This design was run with a modified .lib file in place of the original IHP SG13G2 PDK's. Gate delays, capacitances and power were changed (see the excerpt below), so these are not the results of the original IHP SG13G2. The PDK's .lef, .gds and wire RC files are unchanged.

File: config.mk
export PLATFORM = ihp-sg13g2
export DESIGN_NAME = nand_delay_line
export DESIGN_NICKNAME = d
export VERILOG_FILES = /design/src/rtl/nand_delay_line.sv
export SDC_FILE = /design/constraint.sdc
export NUM_CORES = 1
export LEC_CHECK = 0
export BUFFER_PORTS_ARGS = -buffer_cell sg13g2_buf_2
export CORE_AREA = 20 20 83 86
export DETAILED_ROUTE_END_ITERATION = 10
export DIE_AREA = 0 0 103 106
export LIB_FILES = /design/modified/sg13g2_stdcell_typ_1p20V_25C.lib
export PLACE_DENSITY = 0.59
export SKIP_LAST_GASP = 1
export SYNTH_ARGS = -nofsm -noshare
export SYNTH_HDL_FRONTEND = slang
export SYNTH_SLANG_ARGS = --single-unit
File: constraint.sdc
create_clock -name clk -period 0.8 [get_ports clk]
set_input_delay 0.08 -clock clk [delete_from_list [all_inputs] [get_ports clk]]
set_output_delay 0.08 -clock clk [all_outputs]
set_load 0.01 [all_outputs]
File: src/rtl/nand_delay_line.sv
// Clocked delay line replacing gate-level inverter chains: DEPTH register stages,
// run-time tap, optional per-stage inversion, fill-based valid flag and edge detect.
module nand_delay_line #(
  parameter int WIDTH = 1,
  parameter int DEPTH = 6,
  parameter int TW    = $clog2(DEPTH + 1)
) (
  input  logic             clk,
  input  logic             rst,
  input  logic             en,
  input  logic             flush,
  input  logic [WIDTH-1:0] din,
  input  logic [TW-1:0]    tap,
  input  logic             inv_mode,
  output logic [WIDTH-1:0] dout,
  output logic             dout_valid,
  output logic             dout_edge
);

  localparam logic [TW-1:0] DEPTH_T = TW'(DEPTH);

  logic [WIDTH-1:0] stg [DEPTH];
  logic [TW-1:0]    cnt;
  logic [TW-1:0]    tap_eff;
  logic [WIDTH-1:0] raw;
  logic [WIDTH-1:0] dout_q;
  logic             valid_q;

  always_comb begin
    tap_eff = tap;
    if (tap == '0) begin
      tap_eff = TW'(1);
    end else if (tap > DEPTH_T) begin
      tap_eff = DEPTH_T;
    end
  end

  // Compare-based mux keeps the select width independent of the array depth.
  always_comb begin
    raw = '0;
    for (int k = 0; k < DEPTH; k++) begin
      if (tap_eff == TW'(k + 1)) begin
        raw = stg[k];
      end
    end
  end

  assign dout_valid = (cnt >= tap_eff);

  // An odd number of inverting stages flips polarity; an even number cancels out.
  always_comb begin
    dout = '0;
    if (dout_valid) begin
      dout = (inv_mode && tap_eff[0]) ? ~raw : raw;
    end
  end

  assign dout_edge = dout_valid & valid_q & (dout != dout_q);

  always_ff @(posedge clk) begin
    if (rst || flush) begin
      for (int k = 0; k < DEPTH; k++) begin
        stg[k] <= '0;
      end
      cnt     <= '0;
      dout_q  <= '0;
      valid_q <= 1'b0;
    end else begin
      dout_q  <= dout;
      valid_q <= dout_valid;
      if (en) begin
        stg[0] <= din;
        for (int k = 1; k < DEPTH; k++) begin
          stg[k] <= stg[k-1];
        end
        if (cnt != DEPTH_T) begin
          cnt <= cnt + TW'(1);
        end
      end
    end
  end

endmodule

File: ihp-sg13g2_excerpts/config.mk
# From ihp-sg13g2/config.mk (excerpt)
# The design's config.mk overrides what is set with ?=.
export DONT_USE_CELLS += \
sg13g2_lgcp_1 \
sg13g2_sighold \
sg13g2_slgcp_1 \
sg13g2_dfrbp_2
export CORE_MARGIN ?= 17.5
export PLACE_DENSITY ?= 0.65
export MIN_ROUTING_LAYER    ?= Metal2
export MAX_ROUTING_LAYER    ?= Metal5
File: ihp-sg13g2_excerpts/tech.lef
# From ihp-sg13g2/lef/sg13g2_tech.lef (excerpt)
LAYER Metal1
  TYPE ROUTING ;
  DIRECTION HORIZONTAL ;
  PITCH 0.42 ;
  WIDTH 0.16 ;
END Metal1
LAYER Metal2
  TYPE ROUTING ;
  DIRECTION VERTICAL ;
  PITCH 0.48 ;
  WIDTH 0.20 ;
END Metal2
LAYER Metal3
  TYPE ROUTING ;
  DIRECTION HORIZONTAL ;
  PITCH 0.42 ;
  WIDTH 0.20 ;
END Metal3
LAYER Metal4
  TYPE ROUTING ;
  DIRECTION VERTICAL ;
  PITCH 0.48 ;
  WIDTH 0.20 ;
END Metal4
LAYER Metal5
  TYPE ROUTING ;
  DIRECTION HORIZONTAL ;
  PITCH 0.42 ;
  WIDTH 0.20 ;
END Metal5
# From ihp-sg13g2/lef/sg13g2_stdcell.lef (excerpt)
SITE CoreSite
  CLASS CORE ;
  SIZE 0.48 BY 3.78 ;
END CoreSite
File: ihp-sg13g2_excerpts/setRC.tcl
# From ihp-sg13g2/setRC.tcl (excerpt)
# Resistance in kohm and capacitance in pF, per um of wire. Final timing uses extracted values instead.
set_layer_rc -layer Metal2 -resistance 2.53519E-03 -capacitance 1.69121E-04
set_layer_rc -layer Metal3 -resistance 1.54329E-03 -capacitance 1.82832E-04
set_layer_rc -layer Metal4 -resistance 6.31424E-04 -capacitance 1.66454E-04
set_layer_rc -layer Metal5 -resistance 6.84051E-04 -capacitance 8.57431E-05
set_wire_rc -signal -resistance 2.07259E-03 -capacitance 1.73072E-04
set_wire_rc -clock -resistance 2.48603E-03 -capacitance 1.44812E-04
File: ihp-sg13g2_excerpts/modified/cells.lib
/* modified .lib (not the original values) */
/* An excerpt, not the whole library; the values are the modified ones that the flow read. Cells:
   for some kinds of gate, the type with the most total area after synthesis (run 1). It also covers
   part of the worst setup path after layout (run 1). Some of that path's arcs have their delay
   table, with only the index points near the path's slews and loads. Where several tables fit an
   arc's edges, the slowest sets its delay; tables that set no delay on this path are left out.
   Further tables are examples, with their first few index points only. Other cells, attributes and
   tables are omitted. */
/* /design/modified/sg13g2_stdcell_typ_1p20V_25C.lib (modified) */
library (sg13g2_stdcell_typ_1p20V_25C) {
  delay_model : table_lookup;
  capacitive_load_unit (1,pf);
  leakage_power_unit : "1pW";
  time_unit : "1ns";
  voltage_unit : "1V";
  nom_voltage : 1.2;
  power_lut_template (POWER_7x7ds1) {
    variable_1 : input_transition_time;
    variable_2 : total_output_net_capacitance;
  }
  lu_table_template (TIMING_DELAY_7x7ds1) {
    variable_1 : input_net_transition;
    variable_2 : total_output_net_capacitance;
  }
  power_lut_template (passive_POWER_7x1ds1) {
    variable_1 : input_transition_time;
  }
  cell (sg13g2_a21o_1) {
    area : 12.7008;
    pin (X) {
      direction : "output";
      function : "((A1*A2)+B1)";
      timing () {
        related_pin : "A1";
        timing_sense : positive_unate;
        timing_type : combinational;
        when : "!B1";
        cell_fall (TIMING_DELAY_7x7ds1) {
          index_1 ("0.0186, 0.0966");
          index_2 ("0.001, 0.0234, 0.039");
          values ( \
            "0.0975532, 0.16501, 0.202862", \
            "0.129229, 0.197404, 0.235442" \
          );
        }
      }
      timing () {
        related_pin : "B1";
        timing_sense : positive_unate;
        timing_type : combinational;
        when : "(A1 * !A2)";
        cell_fall (TIMING_DELAY_7x7ds1) {
          index_1 ("0.0186, 0.0966, 0.174");
          index_2 ("0.001, 0.0234");
          values ( \
            "0.0955486, 0.164038", \
            "0.129903, 0.198787", \
            "0.154927, 0.225422" \
          );
        }
      }
    }
    pin (A1) {
      direction : "input";
      capacitance : 0.00288063;
      rise_capacitance : 0.00287258;
      fall_capacitance : 0.0028887;
    }
    pin (A2) {
      direction : "input";
      capacitance : 0.00297578;
      rise_capacitance : 0.00302247;
      fall_capacitance : 0.00292908;
    }
    pin (B1) {
      direction : "input";
      capacitance : 0.00278953;
      rise_capacitance : 0.00285772;
      fall_capacitance : 0.00272135;
    }
  }
  cell (sg13g2_a21oi_1) {
    area : 9.072;
    cell_leakage_power : 161.413;
    pin (Y) {
      direction : "output";
      function : "!((A1*A2)+B1)";
      internal_power () {
        related_pin : "B1";
        rise_power (POWER_7x7ds1) {
          index_1 ("0.0186, 0.0966, 0.174");
          index_2 ("0.001, 0.0234, 0.039");
          values ( \
            "0.00110239, 0.00132234, 0.00130205", \
            "0.00107317, 0.00120001, 0.00122361", \
            "0.00114887, 0.00116237, 0.00119162" \
          );
        }
      }
    }
    pin (A1) {
      direction : "input";
      capacitance : 0.00319476;
      rise_capacitance : 0.00316508;
      fall_capacitance : 0.00322444;
    }
    pin (A2) {
      direction : "input";
      capacitance : 0.00323246;
      rise_capacitance : 0.00328157;
      fall_capacitance : 0.00318335;
    }
    pin (B1) {
      direction : "input";
      capacitance : 0.00305099;
      rise_capacitance : 0.00312573;
      fall_capacitance : 0.00297626;
    }
  }
  cell (sg13g2_a21oi_2) {
    area : 14.5152;
    pin (Y) {
      direction : "output";
      function : "!((A1*A2)+B1)";
      timing () {
        related_pin : "A2";
        timing_sense : negative_unate;
        timing_type : combinational;
        cell_rise (TIMING_DELAY_7x7ds1) {
          index_1 ("0.0186, 0.0966, 0.174");
          index_2 ("0.001, 0.0468, 0.078");
          values ( \
            "0.0540551, 0.196866, 0.292616", \
            "0.0832615, 0.231987, 0.327872", \
            "0.100207, 0.261492, 0.358357" \
          );
        }
      }
    }
    pin (A1) {
      direction : "input";
      capacitance : 0.00616182;
      rise_capacitance : 0.0061036;
      fall_capacitance : 0.00622004;
    }
    pin (A2) {
      direction : "input";
      capacitance : 0.0064451;
      rise_capacitance : 0.00654164;
      fall_capacitance : 0.00634855;
    }
    pin (B1) {
      direction : "input";
      capacitance : 0.00597852;
      rise_capacitance : 0.00612855;
      fall_capacitance : 0.00582847;
    }
  }
  cell (sg13g2_buf_1) {
    area : 7.2576;
    cell_leakage_power : 233.872;
    pin (X) {
      direction : "output";
      function : "A";
    }
    pin (A) {
      direction : "input";
      capacitance : 0.00296504;
      rise_capacitance : 0.00300348;
      fall_capacitance : 0.00292661;
    }
  }
  cell (sg13g2_buf_2) {
    area : 9.072;
    pin (X) {
      direction : "output";
      function : "A";
      timing () {
        related_pin : "A";
        timing_sense : positive_unate;
        timing_type : combinational;
        cell_rise (TIMING_DELAY_7x7ds1) {
          index_1 ("0.0186, 0.0966, 0.174");
          index_2 ("0.001, 0.0468");
          values ( \
            "0.0403692, 0.0908654", \
            "0.067326, 0.118601", \
            "0.0847678, 0.137109" \
          );
        }
      }
    }
    pin (A) {
      direction : "input";
      capacitance : 0.00343123;
      rise_capacitance : 0.00348853;
      fall_capacitance : 0.00337393;
    }
  }
  cell (sg13g2_dfrbpq_1) {
    area : 48.9888;
    cell_leakage_power : 903.613;
    pin (Q) {
      direction : "output";
      function : "IQ";
    }
    pin (CLK) {
      direction : "input";
      capacitance : 0.00288047;
      rise_capacitance : 0.00308812;
      fall_capacitance : 0.0026382;
      internal_power () {
        rise_power (passive_POWER_7x1ds1) {
          index_1 ("0.0186, 0.0966, 0.174");
          values ( \
            "0.00883744, 0.0085284, 0.00854952" \
          );
        }
      }
    }
    pin (D) {
      direction : "input";
      capacitance : 0.0014764;
      rise_capacitance : 0.00146591;
      fall_capacitance : 0.00148691;
    }
    pin (RESET_B) {
      direction : "input";
      capacitance : 0.00529013;
      rise_capacitance : 0.00530045;
      fall_capacitance : 0.00528152;
    }
    ff (IQ,IQN) {
      clear : "RESET_B'";
      clocked_on : "CLK";
      next_state : "D";
    }
  }
  cell (sg13g2_dfrbpq_2) {
    area : 50.8032;
    pin (Q) {
      direction : "output";
      function : "IQ";
      timing () {
        related_pin : "CLK";
        timing_sense : non_unate;
        timing_type : rising_edge;
        cell_fall (TIMING_DELAY_7x7ds1) {
          index_1 ("0.0186, 0.0966");
          index_2 ("0.001, 0.0468, 0.078");
          values ( \
            "0.108417, 0.14896, 0.171748", \
            "0.132842, 0.173338, 0.196151" \
          );
        }
      }
    }
    pin (CLK) {
      direction : "input";
      capacitance : 0.00289022;
      rise_capacitance : 0.00309823;
      fall_capacitance : 0.00264754;
    }
    pin (D) {
      direction : "input";
      capacitance : 0.00148021;
      rise_capacitance : 0.00146986;
      fall_capacitance : 0.00149057;
    }
    pin (RESET_B) {
      direction : "input";
      capacitance : 0.00533595;
      rise_capacitance : 0.00534672;
      fall_capacitance : 0.00532697;
    }
    ff (IQ,IQN) {
      clear : "RESET_B'";
      clocked_on : "CLK";
      next_state : "D";
    }
  }
  cell (sg13g2_inv_1) {
    area : 5.4432;
    cell_leakage_power : 97.0249;
    pin (Y) {
      direction : "output";
      function : "!(A)";
      timing () {
        related_pin : "A";
        timing_sense : negative_unate;
        timing_type : combinational;
        cell_rise (TIMING_DELAY_7x7ds1) {
          index_1 ("0.0186, 0.0966");
          index_2 ("0.001, 0.0234");
          values ( \
            "0.0129558, 0.053485", \
            "0.025095, 0.0802488" \
          );
        }
      }
    }
    pin (A) {
      direction : "input";
      capacitance : 0.00335492;
      rise_capacitance : 0.00341546;
      fall_capacitance : 0.00329438;
    }
  }
  cell (sg13g2_mux2_1) {
    area : 18.144;
    pin (X) {
      direction : "output";
      function : "(!S*A0)+(S*A1)";
      timing () {
        related_pin : "A0";
        timing_sense : positive_unate;
        timing_type : combinational;
        cell_fall (TIMING_DELAY_7x7ds1) {
          index_1 ("0.0186, 0.0966");
          index_2 ("0.001, 0.0234");
          values ( \
            "0.0690016, 0.121847", \
            "0.0914359, 0.145056" \
          );
        }
      }
    }
    pin (A0) {
      direction : "input";
      capacitance : 0.00347569;
      rise_capacitance : 0.00352876;
      fall_capacitance : 0.0034226;
    }
    pin (A1) {
      direction : "input";
      capacitance : 0.00360576;
      rise_capacitance : 0.00365862;
      fall_capacitance : 0.0035529;
    }
    pin (S) {
      direction : "input";
      capacitance : 0.00631289;
      rise_capacitance : 0.00637074;
      fall_capacitance : 0.00625504;
    }
  }
  cell (sg13g2_mux4_1) {
    area : 38.1024;
    cell_leakage_power : 720.711;
    pin (X) {
      direction : "output";
      function : "(A0*(!S0*!S1))+(A1*(S0*!S1))+(A2*(!S0*S1))+(A3*(S0*S1))";
    }
    pin (A0) {
      direction : "input";
      capacitance : 0.003478;
      rise_capacitance : 0.00353235;
      fall_capacitance : 0.00342365;
    }
    pin (A1) {
      direction : "input";
      capacitance : 0.00344968;
      rise_capacitance : 0.00350069;
      fall_capacitance : 0.00339867;
    }
    pin (A2) {
      direction : "input";
      capacitance : 0.00347631;
      rise_capacitance : 0.0035285;
      fall_capacitance : 0.00342413;
    }
    pin (A3) {
      direction : "input";
      capacitance : 0.00355351;
      rise_capacitance : 0.00360424;
      fall_capacitance : 0.00350277;
    }
    pin (S0) {
      direction : "input";
      capacitance : 0.010311;
      rise_capacitance : 0.0122883;
      fall_capacitance : 0.00833363;
    }
    pin (S1) {
      direction : "input";
      capacitance : 0.00627256;
      rise_capacitance : 0.00634163;
      fall_capacitance : 0.0062035;
    }
  }
  cell (sg13g2_nand2_1) {
    area : 7.2576;
    cell_leakage_power : 145.43;
    pin (Y) {
      direction : "output";
      function : "!(A*B)";
      timing () {
        related_pin : "A";
        timing_sense : negative_unate;
        timing_type : combinational;
        cell_rise (TIMING_DELAY_7x7ds1) {
          index_1 ("0.0186, 0.0966");
          index_2 ("0.001, 0.0234, 0.039");
          values ( \
            "0.0249898, 0.0955463, 0.143106", \
            "0.0480762, 0.142464, 0.19172" \
          );
        }
      }
      internal_power () {
        related_pin : "B";
        rise_power (POWER_7x7ds1) {
          index_1 ("0.0186, 0.0966");
          index_2 ("0.001, 0.0234, 0.039");
          values ( \
            "0.00126598, 0.00136173, 0.00134571", \
            "0.00116697, 0.00127338, 0.00127676" \
          );
        }
      }
    }
    pin (A) {
      direction : "input";
      capacitance : 0.00360741;
      rise_capacitance : 0.00365955;
      fall_capacitance : 0.00355528;
    }
    pin (B) {
      direction : "input";
      capacitance : 0.00372265;
      rise_capacitance : 0.00387004;
      fall_capacitance : 0.00357525;
    }
  }
  cell (sg13g2_nor2_1) {
    area : 7.2576;
    cell_leakage_power : 143.458;
    pin (Y) {
      direction : "output";
      function : "!(A+B)";
      timing () {
        related_pin : "A";
        timing_sense : negative_unate;
        timing_type : combinational;
        cell_rise (TIMING_DELAY_7x7ds1) {
          index_1 ("0.0186, 0.0966");
          index_2 ("0.001, 0.0234");
          values ( \
            "0.0327194, 0.134875", \
            "0.0511763, 0.159151" \
          );
        }
      }
    }
    pin (A) {
      direction : "input";
      capacitance : 0.00316231;
      rise_capacitance : 0.00313267;
      fall_capacitance : 0.00319195;
    }
    pin (B) {
      direction : "input";
      capacitance : 0.00303582;
      rise_capacitance : 0.00311248;
      fall_capacitance : 0.00295915;
    }
  }
  cell (sg13g2_o21ai_1) {
    area : 9.072;
    cell_leakage_power : 159.566;
    pin (Y) {
      direction : "output";
      function : "!((A1+A2)*B1)";
      timing () {
        related_pin : "A1";
        timing_sense : negative_unate;
        timing_type : combinational;
        cell_rise (TIMING_DELAY_7x7ds1) {
          index_1 ("0.0186, 0.0966, 0.174");
          index_2 ("0.001, 0.0234");
          values ( \
            "0.05481, 0.183374", \
            "0.0781856, 0.209946", \
            "0.0933849, 0.232687" \
          );
        }
      }
    }
    pin (A1) {
      direction : "input";
      capacitance : 0.00407958;
      rise_capacitance : 0.00419166;
      fall_capacitance : 0.00396749;
    }
    pin (A2) {
      direction : "input";
      capacitance : 0.00404213;
      rise_capacitance : 0.00426832;
      fall_capacitance : 0.00381593;
    }
    pin (B1) {
      direction : "input";
      capacitance : 0.00388365;
      rise_capacitance : 0.00399254;
      fall_capacitance : 0.00377476;
    }
  }
  cell (sg13g2_or2_1) {
    area : 9.072;
    cell_leakage_power : 145.917;
    pin (X) {
      direction : "output";
      function : "(A+B)";
      timing () {
        related_pin : "A";
        timing_sense : positive_unate;
        timing_type : combinational;
        cell_rise (TIMING_DELAY_7x7ds1) {
          index_1 ("0.0186, 0.0966");
          index_2 ("0.001, 0.0234, 0.039");
          values ( \
            "0.0377657, 0.0819685, 0.111069", \
            "0.0626654, 0.107219, 0.136354" \
          );
        }
      }
    }
    pin (A) {
      direction : "input";
      capacitance : 0.00311063;
      rise_capacitance : 0.00309872;
      fall_capacitance : 0.00312252;
    }
    pin (B) {
      direction : "input";
      capacitance : 0.00289437;
      rise_capacitance : 0.00295969;
      fall_capacitance : 0.00282904;
    }
  }
  cell (sg13g2_tiehi) {
    area : 7.2576;
    cell_leakage_power : 108.003;
    pin (L_HI) {
      direction : "output";
      function : "1";
    }
  }
  cell (sg13g2_xor2_1) {
    area : 14.5152;
    cell_leakage_power : 412.142;
    pin (X) {
      direction : "output";
      function : "(A^B)";
      timing () {
        related_pin : "A";
        timing_sense : non_unate;
        timing_type : combinational;
        cell_rise (TIMING_DELAY_7x7ds1) {
          index_1 ("0.0186, 0.0966, 0.174");
          index_2 ("0.001, 0.0234, 0.039");
          values ( \
            "0.0581389, 0.18876, 0.278223", \
            "0.0864662, 0.221529, 0.311283", \
            "0.103801, 0.249114, 0.339619" \
          );
        }
      }
    }
    pin (A) {
      direction : "input";
      capacitance : 0.00672197;
      rise_capacitance : 0.00680197;
      fall_capacitance : 0.00664195;
    }
    pin (B) {
      direction : "input";
      capacitance : 0.00600866;
      rise_capacitance : 0.00610362;
      fall_capacitance : 0.00591371;
    }
  }
}
(results with the modified .lib)
* Cells and area after synthesis (run 1), for the excerpt's cell types
** Cells by type
- dfrbpq_1 :: number 11, area 538.9 um2
- nand2_1 :: number 12, area 87.1 um2
- a21oi_1 :: number 9, area 81.6 um2
- mux4_1 :: number 1, area 38.1 um2
- mux2_1 :: number 2, area 36.3 um2
- nor2_1 :: number 5, area 36.3 um2
- xor2_1 :: number 2, area 29.0 um2
- a21o_1 :: number 2, area 25.4 um2
- o21ai_1 :: number 2, area 18.1 um2
- inv_1 :: number 3, area 16.3 um2
- a21oi_2 :: number 1, area 14.5 um2
- buf_1 :: number 2, area 14.5 um2
- or2_1 :: number 1, area 9.1 um2
- tiehi :: number 1, area 7.3 um2
- other types (4) :: number 18, area 163.3 um2
- all cells :: number 72, area 1115.9 um2

* Slew, load and delay along the final worst setup path (run 1)
Extracted parasitics: loads include the wires, and delays are computed at the effective capacitance, not at the whole load.
** Start of the path
- Path kind :: register to output
- Launch clock arrival :: 0.1205 ns
** Arc by arc
- dfrbpq_2 :: pins CLK->Q, transitions rise->fall, wire delay to the input 0.0000 ns, input slew 0.0508 ns, load capacitance 0.0107 pF, arc delay 0.1270 ns, output arrival 0.2475 ns
- mux2_1 :: pins A0->X, transitions fall->fall, wire delay to the input 0.0001 ns, input slew 0.0195 ns, load capacitance 0.0044 pF, arc delay 0.0774 ns, output arrival 0.3250 ns
- mux4_1 :: pins A1->X, transitions fall->fall, wire delay to the input 0.0000 ns, input slew 0.0272 ns, load capacitance 0.0076 pF, arc delay 0.1340 ns, output arrival 0.4590 ns
- a21o_1 :: pins B1->X, transitions fall->fall, wire delay to the input 0.0000 ns, input slew 0.0361 ns, load capacitance 0.0085 pF, arc delay 0.1262 ns, output arrival 0.5852 ns
- a21o_1 :: pins A1->X, transitions fall->fall, wire delay to the input 0.0001 ns, input slew 0.0448 ns, load capacitance 0.0079 pF, arc delay 0.1291 ns, output arrival 0.7144 ns
- a21oi_2 :: pins A2->Y, transitions fall->rise, wire delay to the input 0.0001 ns, input slew 0.0434 ns, load capacitance 0.0041 pF, arc delay 0.0731 ns, output arrival 0.7876 ns
- buf_2 :: pins A->X, transitions rise->rise, wire delay to the input 0.0000 ns, input slew 0.0577 ns, load capacitance 0.0133 pF, arc delay 0.0674 ns, output arrival 0.8551 ns
** End of the path
- Arrival time :: 0.8553 ns
- Required time :: 0.7200 ns
- Slack :: -0.1353 ns

(results with the modified .lib)
==> metrics.md, run 1 <==
| Metric | Value |
|---|---|
| Status | complete, but fails checks |
| Violated checks | setup timing |
| Largest net degree at the start of global routing | 9 |
| Delay-heaviest family, CP | compound AO/OA/AOI/OAI gates |
| Syn-to-layout area delta | 27.5% |
| Min-Delay Path Class | in -> reg |
| Setup slack, reg-to-reg | 10 ps |
| Final core utilization | 37.7% |
| Worst hold path cell count | 3 |
| Max Cap Viol | 0 |
| Synthesized area per cell | 15.5 um^2 |
| Final WL | 1870 um |
| Antenna Cells | 0 |
| Via density | 4.65 |
| Metal4 WL | 3 um |
| Tcrit/Tclk final | 117% |
| Well Taps | 0 |
| Kind of critical path | reg -> out |
| Area leader, netlist | dfrbpq_1 |
| Max IR drop VDD | 4610 uV |
| Max-fanout violation count | 0 |
| Crit path max fanout | 2 |
| Type of origin of the critical path | flop |
| Slowest-stage cell, CP | dfrbpq_2 |
| Design area | 0.00142 mm^2 |
| Nets | 120 |
| Total die area | 0.0109 mm^2 |
| Max Transition Viols Final | 0 |
| Critical path arrival | 860 ps |
| Crit path required time | 720 ps |
| Synth top area share | 48.3% |
| Number of cells on the critical path | 6 |
| Cts hold-fix bufs | 0 |
| Core Footprint | 0.00377 mm^2 |
| GR Overflow Total | 0 |
| DR DRC count | 0 |
| Die X | 103 um |
| Die height | 106 um |
| Metal3 Wirelength | 679 um |
| I/O pins | 12 |
| DR vias | 512 |
| Clock Skews | 6.90 ps |
| Maximum buffer depth of the clock tree | 2 |
| Setup TNS Final | -257 ps |
| GPL Wtd Cong | 0.475 |
| CTS buffer count | 3 |
| Post-route ant nets | 0 |
| Register area share after synthesis | 48.3% |
| Htree depth | 1 |
| Endpoints failing hold | 0 |
| Dpl cell area | 0.00137 mm^2 |
| Mapped Cells | 72 |
| Crit path capture type | output port |
| Static Leak | 279 nW |
| Clock Pin Slew Worst Setup and Hold Paths | 50 ps |
| Sink Count | 11 |
| Most frequent cells in the layout | 15 x buf_2, 15 x buf_1, 12 x nand2_1 |
| Metal2 WL | 1190 um |
| Clock period minus worst slack | 935 ps |
| Initial antenna violation count | 0 |
| Yosys reg bits | 11 |
| CTS tree | done |
| Fmax | 1070 MHz |
| Worst slew pin tran | 127 ps |
| Filler cells | 248 |
| RSZ-0062 raised after global routing | true |
| Post-Syn Area | 0.00112 mm^2 |
| Row count | 16 |
| Rel. slew slack | 94.9% |
| CP max stage delay | 130 ps |
| CTS Root Cell | buf_2 |
| Post-detail-place hpwl | 1530 um |
| Worst path bufs/invs | 1 |
| Clock Latency Late Sink | 120 ps |
| PortBufs | 11 |
| Starting Density | 29.6% |
| Synth area leaders | dfrbpq_1 48%, nand2_1 7.8%, a21oi_1 7.3% |
| First-pass GRT wire length | 3210 um |
| Synth cell types | 18 |
| Final setup viols | 2 |
| Worst path cell trace | mux2_1 > mux4_1 > a21o_1 > a21o_1 > a21oi_2 > buf_2 |
| First-pass iteration count of the detailed router | 4 |
| Post-route setup slack | -135 ps |
| 1st-iter DRT viols | 22 |
| Ys Warns | 2 |
| GR Util All Layers | 2.72% |
| Vias in the first global route | 561 |
| Reg2Reg Depth | 8 |
| CP dominant cell by count | a21o_1 |
| Wirelength per Cell | 17.0 um |
| Pwr per Cell Area | 587 mW/mm^2 |
| Share of layout cells above drive strength 1 | 16.4% |
where the power goes:
| part | internal [mW] | switching [mW] | total, mW |
|---|---|---|---|
| Clock | 0.0437 | 0.118 | 0.162 |
| Combinational | 0.0253 | 0.0465 | 0.0719 |
| Sequential | 0.598 | 0.00319 | 0.602 |
timing repair:
action,4_1_cts,5_1_grt
setup buffers,1,1
setup endpoints to repair,3,4
pin swaps,4,2
resized for setup,0,3
synthesized netlist by cell type:
cell / n
nor2_1: 5
dfrbpq_1: 11
o21ai_1: 2
nor3_1: 1
nand3_1: 5
nand2b_1: 9
xor2_1: 2
mux2_1: 2
a21oi_1: 9
buf_1: 2
nor2b_1: 3
inv_1: 3
mux4_1: 1
nand2_1: 12
tiehi: 1
a21oi_2: 1
or2_1: 1
a21o_1: 2
per-layer routing:
layer | up-vias | GRT usage, % | part of all wire [%]
Metal2 | 199 | 8.18 | 63
Metal4 | 0 | 0 | 0.16
Metal5 | - | 0 | 0
Metal3 | 2 | 3.42 | 36
Metal1 | 311 | - | -
through the flow:
| step | cells | power (mW) | setup WS, ps | hold WS, ps |
|---|---|---|---|---|
| 3_3_place_gp | 104 | 0.678 | -80.5 | 236 |
| 6_report | 110 | 0.836 | -135 | 108 |
| 5_1_grt | 110 | 0.868 | -202 | 104 |
| 2_1_floorplan | 82 | 0.649 | 39.0 | 169 |
| 4_1_cts | 109 | 0.843 | -135 | 108 |
| 3_5_place_dp | 104 | 0.680 | -89.5 | 237 |
path summary, 6_finish.rpt:
path / from / endpoint
worst max register to register: stg[0][1] / dout_q
worst min register to register: stg[0][5] / stg[0][5]
worst min-delay path: din / stg[0][0]
worst max-delay path: stg[0][1] / dout_edge
registers in the layout, summed over array words and instances (netlist names):
| name | cells |
|---|---|
| dout_q | 1 |
| cnt | 3 |
| stg | 6 |
| valid_q | 1 |
cells by family after synthesis:
| logic type | share of synthesized area (%) |
|---|---|
| buffers and inverters | 2.76 |
| flip-flops | 48.3 |
| AND/OR/NAND/NOR | 26.5 |
| AO/OA/AOI/OAI | 12.5 |
| multiplexers | 6.67 |
| other | 0.650 |
| XOR/XNOR | 2.60 |
tightest hold or removal path, cell delays in order:
cell	delay (ps)
buf_2	40
nand2_1	30
a21oi_1	50
area by class of cell:
type / instances / area, um^2 / share of cell area (%)
Inverter: 3 / 16.3 / 1.15
Multi-Input combinational cell: 55 / 539 / 37.9
Timing Repair Buffer: 26 / 210 / 14.8
Clock buffer: 4 / 34.5 / 2.42
Tie cell: 11 / 79.8 / 5.61
Sequential cell: 11 / 543 / 38.1
(Power assumes the default switching activity.)
==> run 2, diff against run 1 <==
PLACE_DENSITY = 0.49   (was 0.59)
REMOVE_ABC_BUFFERS = 1   (was not set)
(results with the modified .lib)
==> run 2 against run 1 <==
Against the previous run: the flow still finishes with violations (setup timing); worst hold slack improved by 2.6 ps; wire length increased by 11%; core utilization increased by 2.7 points; cell count increased by 5.5%; clock power increased by 7%; first-iteration DRC count increased by 4.5%; setup slack got worse by 17 ps; global-route usage increased by 0.19 points; power increased by 2.5%; clock skew decreased by 6.7 ps; critical path depth unchanged.
==> metrics.md, run 2 (synthesis gave the netlist of run 1 again) <==
| Metric | Value |
|---|---|
| Status | complete, but fails checks |
| Violated checks | setup timing |
| Non-filler instance count after layout | 116 (+5.5%) |
| Worst hold path endpoint | stg[0][0] |
| Crit path capture type | output port |
| CTS tree | done |
| Metal4 WL | 5 um (+67%) |
| Logic pwr share | 9.5% (+0.9 points) |
| Row count | 16 (unchanged) |
| Share of layout cells above drive strength 1 | 22.4% (+6.1 points) |
| CP dominant cell by count | a21o_1 |
| Worst slew pin tran | 126 ps (-1.69 ps) |
| Static Leak | 266 nW (-4.8%) |
| Final WL | 2080 um (+11%) |
| Worst path bufs/invs | 1 (unchanged) |
| Most frequent cells in the layout | 20 x buf_1, 13 x buf_2, 11 x tiehi |
| Kind of critical path | reg -> out |
| Delay-heaviest family, CP | compound AO/OA/AOI/OAI gates |
| RSZ-0062 raised after global routing | true |
| Clock power share | 20.3% (+0.9 points) |
| First-pass GRT wire length | 3410 um (+6.0%) |
| Setup slack, reg-to-reg | 20 ps (about the same) |
| Clock period minus worst slack | 952 ps (+16.7 ps) |
| Fmax | 1050 MHz (-1.8%) |
| First-pass iteration count of the detailed router | 4 (unchanged) |
| Syn-to-layout area delta | 36.7% |
| Worst hold path cell count | 3 (unchanged) |
| Via density | 4.92 (+5.8%) |
| Die X | 103 um (unchanged) |
| DR vias | 571 (+12%) |
| Crit path max fanout | 2 (unchanged) |
| Critical R2R Launch | cnt[2] |
| Top Registers | stg (6), cnt (3) |
| Post-route setup slack | -152 ps (-16.7 ps) |
| Max Transition Viols Final | 0 (unchanged) |
| Min-Delay Path Class | in -> reg |
| Post-route ant nets | 0 (unchanged) |
| Nets | 126 (+5.0%) |
| Most common cell after layout, fill and taps aside | buf_1 |
| Max-fanout violation count | 0 (unchanged) |
| 1st-iter DRT viols | 23 (+4.5%) |
| CTS Root Cell | buf_2 |
| Clock Skews | 0.161 ps (-6.74 ps) |
| Clock Latency Late Sink | 120 ps (about the same) |
| Sequential share of power | 70.2% (-1.8 points) |
| GPL Wtd Cong | 0.493 (+3.9%) |
| Pwr per Cell Area | 561 mW/mm^2 (-4.4%) |
| PortBufs | 11 (unchanged) |
| GR Util All Layers | 2.91% (+0.19 points) |
| Total die area | 0.0109 mm^2 (unchanged) |
| Psw | 0.185 mW (+10%) |
| R2r endpoint | dout_q |
| Internal power | 0.671 mW (+0.59%) |
| Tcrit/Tclk final | 119% (+2.1 points) |
| Htree depth | 1 (unchanged) |
| Sw Share | 21.6% (+1.5 points) |
| Worst path cell trace | mux2_1 > mux4_1 > a21o_1 > a21o_1 > a21oi_2 > buf_2 |
| # placed instances | 106 (+1.9%) |
| Metal3 Wirelength | 1010 um (+49%) |
| I/O pins | 12 (unchanged) |
| Design Power | 0.857 mW (+2.5%) |
| Endpoints failing hold | 0 (unchanged) |
| Crit path required time | 720 ps (about the same) |
| GR Overflow Total | 0 (unchanged) |
| Slowest-stage cell, CP | mux4_1 |
| CP startpoint | stg[0][3] |
| Post-detail-place hpwl | 1540 um (+0.62%) |
| CTS buffer count | 3 (unchanged) |
| Type of origin of the critical path | flop |
| Antenna Cells | 0 (unchanged) |
| Setup TNS Final | -256 ps (+1.07 ps) |
| Starting Density | 29.6% (unchanged) |
| Core Footprint | 0.00377 mm^2 (unchanged) |
| Well Taps | 0 (unchanged) |
| Max IR drop VDD | 9530 uV (+110%) |
| Reg2Reg Depth | 8 (unchanged) |
| Final setup viols | 3 (+1) |
| Clock Pin Slew Worst Setup and Hold Paths | 50 ps (about the same) |
| Vias in the first global route | 586 (+4.5%) |
| Wirelength per Cell | 18.0 um (+5.6%) |
| DR DRC count | 0 (unchanged) |
| Design area | 0.00153 mm^2 (+7.3%) |
| Dpl cell area | 0.00138 mm^2 (+1.2%) |
| CP max stage delay | 140 ps (about the same) |
| Rel. slew slack | 95.0% (about the same) |
| Largest Register | stg |
| Largest register FFs | 6 (unchanged) |
| Max Cap Viol | 0 (unchanged) |
| Critical path arrival | 870 ps (about the same) |
| Worst hold path startpoint | din |
| Maximum buffer depth of the clock tree | 2 (unchanged) |
| Sink Count | 11 (unchanged) |
| Cts hold-fix bufs | 0 (unchanged) |
| Initial antenna violation count | 0 (unchanged) |
| Largest net degree at the start of global routing | 9 (unchanged) |
| Die height | 106 um (unchanged) |
| Metal2 WL | 1070 um (-10%) |
-- run 2: what timing repair did --
item	4_1_cts	5_1_grt
resized for setup	2	11
setup buffers	3	3
pin swaps	4	4
endpoints found under the setup margin	3	4
-- run 2: final cells by class --
type,instances,area [um^2]
Clock buffer,4,34.5
Sequential cell,11,546
Tie cell,11,79.8
Fill cell,257,2250
Multi-Input combinational cell,55,557
Inverter,3,18.1
Timing Repair Buffer,32,290
-- run 2: worst max path at each step --
stage | to | slack [ps] | cells after the start
2_1_floorplan | dout_edge | 40 | 5
3_3_place_gp | dout_edge | -60 | 7
3_5_place_dp | dout_edge | -70 | 7
4_1_cts | dout_edge | -140 | 7
5_1_grt | dout_edge | -200 | 7
6_report | dout_edge | -150 | 6
-- run 2: metal layers --
| layer | share of wire [%] | global-route usage (%) | vias up |
|---|---|---|---|
| Metal5 | 0 | 0 | - |
| Metal3 | 48 | 5.00 | 5 |
| Metal2 | 51 | 6.90 | 241 |
| Metal1 | - | - | 325 |
| Metal4 | 0.24 | 0 | 0 |
-- run 2: tightest hold or removal path, cell delays in order --
cell	delay (ps)
buf_2	40
nand2_1	30
a21oi_1	60
-- run 2: through the flow --
step | worst slack [ps] | util (%) | hold WS [ps]
floorplan | 39.0 | - | 178
CTS | -141 | 38.3 | 111
global route | -198 | 40.4 | 110
detailed placement | -70.1 | 36.7 | 240
global placement | -64.1 | 36.7 | 231
finish | -152 | 40.4 | 110
-- run 2: power by group through the flow --
stage | clock network (mW) | logic, mW | registers (mW)
4_1_cts | 0.184 | 0.0727 | 0.600
5_1_grt | 0.203 | 0.0932 | 0.600
3_3_place_gp | 0 | 0.0704 | 0.609
3_5_place_dp | 0 | 0.0719 | 0.610
2_1_floorplan | 0 | 0.0366 | 0.609
6_report | 0.174 | 0.0814 | 0.602
==> run 3, diff against run 2 <==
PLACE_DENSITY = 0.5   (was 0.49)
(results with the modified .lib)
==> run 3 against run 2 <==
Against the previous run: the flow still finishes with violations (setup timing); first-iteration DRC count decreased by 26%; clock skew grew 5.4 ps; fmax is 0.91% higher; combinational power fell by 6.5%; wire length down 6.9%; core utilization fell by 1.8 points; clock-buffer cell count did not move; cell count shrank 3.4%; register-to-register slack improved by 50 ps; sequential power is essentially flat; via count decreased by 0.88%; die area unchanged.
==> metrics.md, run 3 (synthesis gave the netlist of run 1 again) <==
| Metric | Value |
|---|---|
| 1st-iter DRT viols | 17 (-26%) |
| Dpl cell area | 0.00137 mm^2 (-1.0%) |
| Pwr per Cell Area | 581 mW/mm^2 (+3.4%) |
| Critical R2R Launch | stg[0][1] |
| Worst hold path startpoint | din |
| Core Footprint | 0.00377 mm^2 (unchanged) |
| Static Leak | 272 nW (+2.4%) |
| Violated checks | setup timing |
| Maximum buffer depth of the clock tree | 2 (unchanged) |
| Starting Density | 29.6% (unchanged) |
| Final setup viols | 3 (unchanged) |
| Reg2Reg Depth | 7 (-1) |
| CTS tree | done |
| Via density | 5.05 (+2.7%) |
| Post-route setup slack | -143 ps (+8.60 ps) |
| Worst slew pin tran | 112 ps (-13.8 ps) |
| Clock Skews | 5.59 ps (+5.43 ps) |
| Most common cell after layout, fill and taps aside | buf_2 |
| Max Transition Viols Final | 0 (unchanged) |
| DR vias | 566 (-0.88%) |
| GR Util All Layers | 2.81% (-0.096 points) |
| Largest net degree at the start of global routing | 9 (unchanged) |
| Initial antenna violation count | 0 (unchanged) |
| Fmax | 1060 MHz (+0.91%) |
| Die X | 103 um (unchanged) |
| Clock Latency Late Sink | 120 ps (about the same) |
| CTS Root Cell | buf_2 |
| Most frequent cells in the layout | 17 x buf_2, 15 x buf_1, 11 x tiehi |
| I/O pins | 12 (unchanged) |
| CTS buffer count | 3 (unchanged) |
| Max-fanout violation count | 0 (unchanged) |
| Crit path required time | 720 ps (about the same) |
| Metal2 WL | 953 um (-11%) |
| Post-detail-place hpwl | 1500 um (-2.6%) |
| Type of origin of the critical path | flop |
| First-pass GRT wire length | 3310 um (-2.7%) |
| Crit path capture type | output port |
| Critical path arrival | 860 ps (about the same) |
| DR DRC count | 0 (unchanged) |
| Tcrit/Tclk final | 118% (-1.1 points) |
| Syn-to-layout area delta | 30.7% |
| Vias in the first global route | 611 (+4.3%) |
| Worst hold path endpoint | stg[0][0] |
| Setup slack, reg-to-reg | 70 ps (+50 ps) |
| Antenna Cells | 0 (unchanged) |
| Largest Register | stg |
| R2r endpoint | dout_q |
| Top Registers | stg (6), cnt (3) |
| Wirelength per Cell | 17.3 um (-3.6%) |
| Row count | 16 (unchanged) |
| Filler cells | 258 (+0.39%) |
| Share of layout cells above drive strength 1 | 20.5% (-1.9 points) |
| Largest register FFs | 6 (unchanged) |
| Status | complete, but fails checks |
| Well Taps | 0 (unchanged) |
| Htree depth | 1 (unchanged) |
| Hold slack | 109 ps (-1.15 ps) |
| GR Overflow Total | 0 (unchanged) |
| Max IR drop VDD | 4130 uV (-57%) |
| Sink Count | 11 (unchanged) |
| PortBufs | 11 (unchanged) |
| Worst hold path cell count | 3 (unchanged) |
| Rel. slew slack | 95.5% (+0.55 points) |
| Min-Delay Path Class | in -> reg |
| Crit path max fanout | 2 (unchanged) |
| Post-route ant nets | 0 (unchanged) |
| Endpoints failing hold | 0 (unchanged) |
| Metal4 WL | 21 um (+320%) |
| Final WL | 1940 um (-6.9%) |
| First-pass iteration count of the detailed router | 4 (unchanged) |
| GPL Wtd Cong | 0.482 (-2.2%) |
| RSZ-0062 raised after global routing | true |
| Clock period minus worst slack | 943 ps (-8.60 ps) |
| Clock Pin Slew Worst Setup and Hold Paths | 50 ps (about the same) |
| Total die area | 0.0109 mm^2 (unchanged) |
| Nets | 122 (-3.2%) |
| Kind of critical path | reg -> out |
| Metal3 Wirelength | 965 um (-4.4%) |
| Max Cap Viol | 0 (unchanged) |
| Die height | 106 um (unchanged) |
| Design area | 0.00146 mm^2 (-4.4%) |
[run 3: changes by cell type in the layout (fill, tap and decap cells not counted), sizes merged]
cell,previous run,this run
buf,36,32
[run 3: layer usage]
metal   vias up  GRT usage (%)  part of all wire [%]
Metal3        4           5.13                    50
Metal4        0              0                   1.1
Metal2      247           6.25                    49
Metal1      315              -                     -
Metal5        -              0                     0
[run 3: how the worst max path moves through the flow]
stage               from   endpoint  slack (ps)  depth (start not counted)
4_1_cts        stg[0][3]  dout_edge        -140                          7
2_1_floorplan  stg[0][4]  dout_edge          40                          5
6_report       stg[0][1]  dout_edge        -140                          7
3_5_place_dp      tap[0]  dout_edge         -70                          7
3_3_place_gp      tap[0]  dout_edge         -60                          7
5_1_grt        stg[0][1]  dout_edge        -220                          7
[run 3: final cells by class]
| type | count | area, um^2 | area share, % |
|---|---|---|---|
| timing repair buffer | 28 | 229 | 15.7 |
| inverter | 3 | 16.3 | 1.12 |
| sequential | 11 | 541 | 37.1 |
| clock buffer | 4 | 34.5 | 2.36 |
| tie | 11 | 79.8 | 5.47 |
| multi-input combinational | 55 | 559 | 38.3 |
[run 3: repair_timing]
item | in CTS | in global routing
hold buffers | 0 | 0
endpoints found under the setup margin | 3 | 4
setup buffers | 3 | 1
cloned | 0 | 0
pin swaps | 4 | 2
gates resized for setup | 1 | 5
[run 3: through the flow]
| stage | TNS (ps) | std cells | power, mW | worst slack, ps | utilization (%) |
|---|---|---|---|---|---|
| 6_report | -261 | 112 | 0.847 | -143 | 38.7 |
| 5_1_grt | -493 | 112 | 0.887 | -221 | 38.7 |
| 4_1_cts | -308 | 111 | 0.846 | -138 | 37.8 |
| 3_5_place_dp | -172 | 104 | 0.679 | -72.9 | 36.3 |
| 3_3_place_gp | -139 | 104 | 0.679 | -64.0 | 36.3 |
| 2_1_floorplan | 0 | 80 | 0.645 | 39.0 | - |
[run 3: critical path, cell delays in order (launching register included)]
cell and delay, ps:
dfrbpq_2 130, mux2_1 80, mux4_1 130, nand3_1 60, buf_1 70, nand3_1 120
a21oi_2 90, buf_2 70
[run 3: power by group]
part | internal [mW] | switching [mW]
Combinational | 0.0261 | 0.0500
Sequential | 0.598 | 0.00295
Clock | 0.0438 | 0.127
Total | 0.667 | 0.180
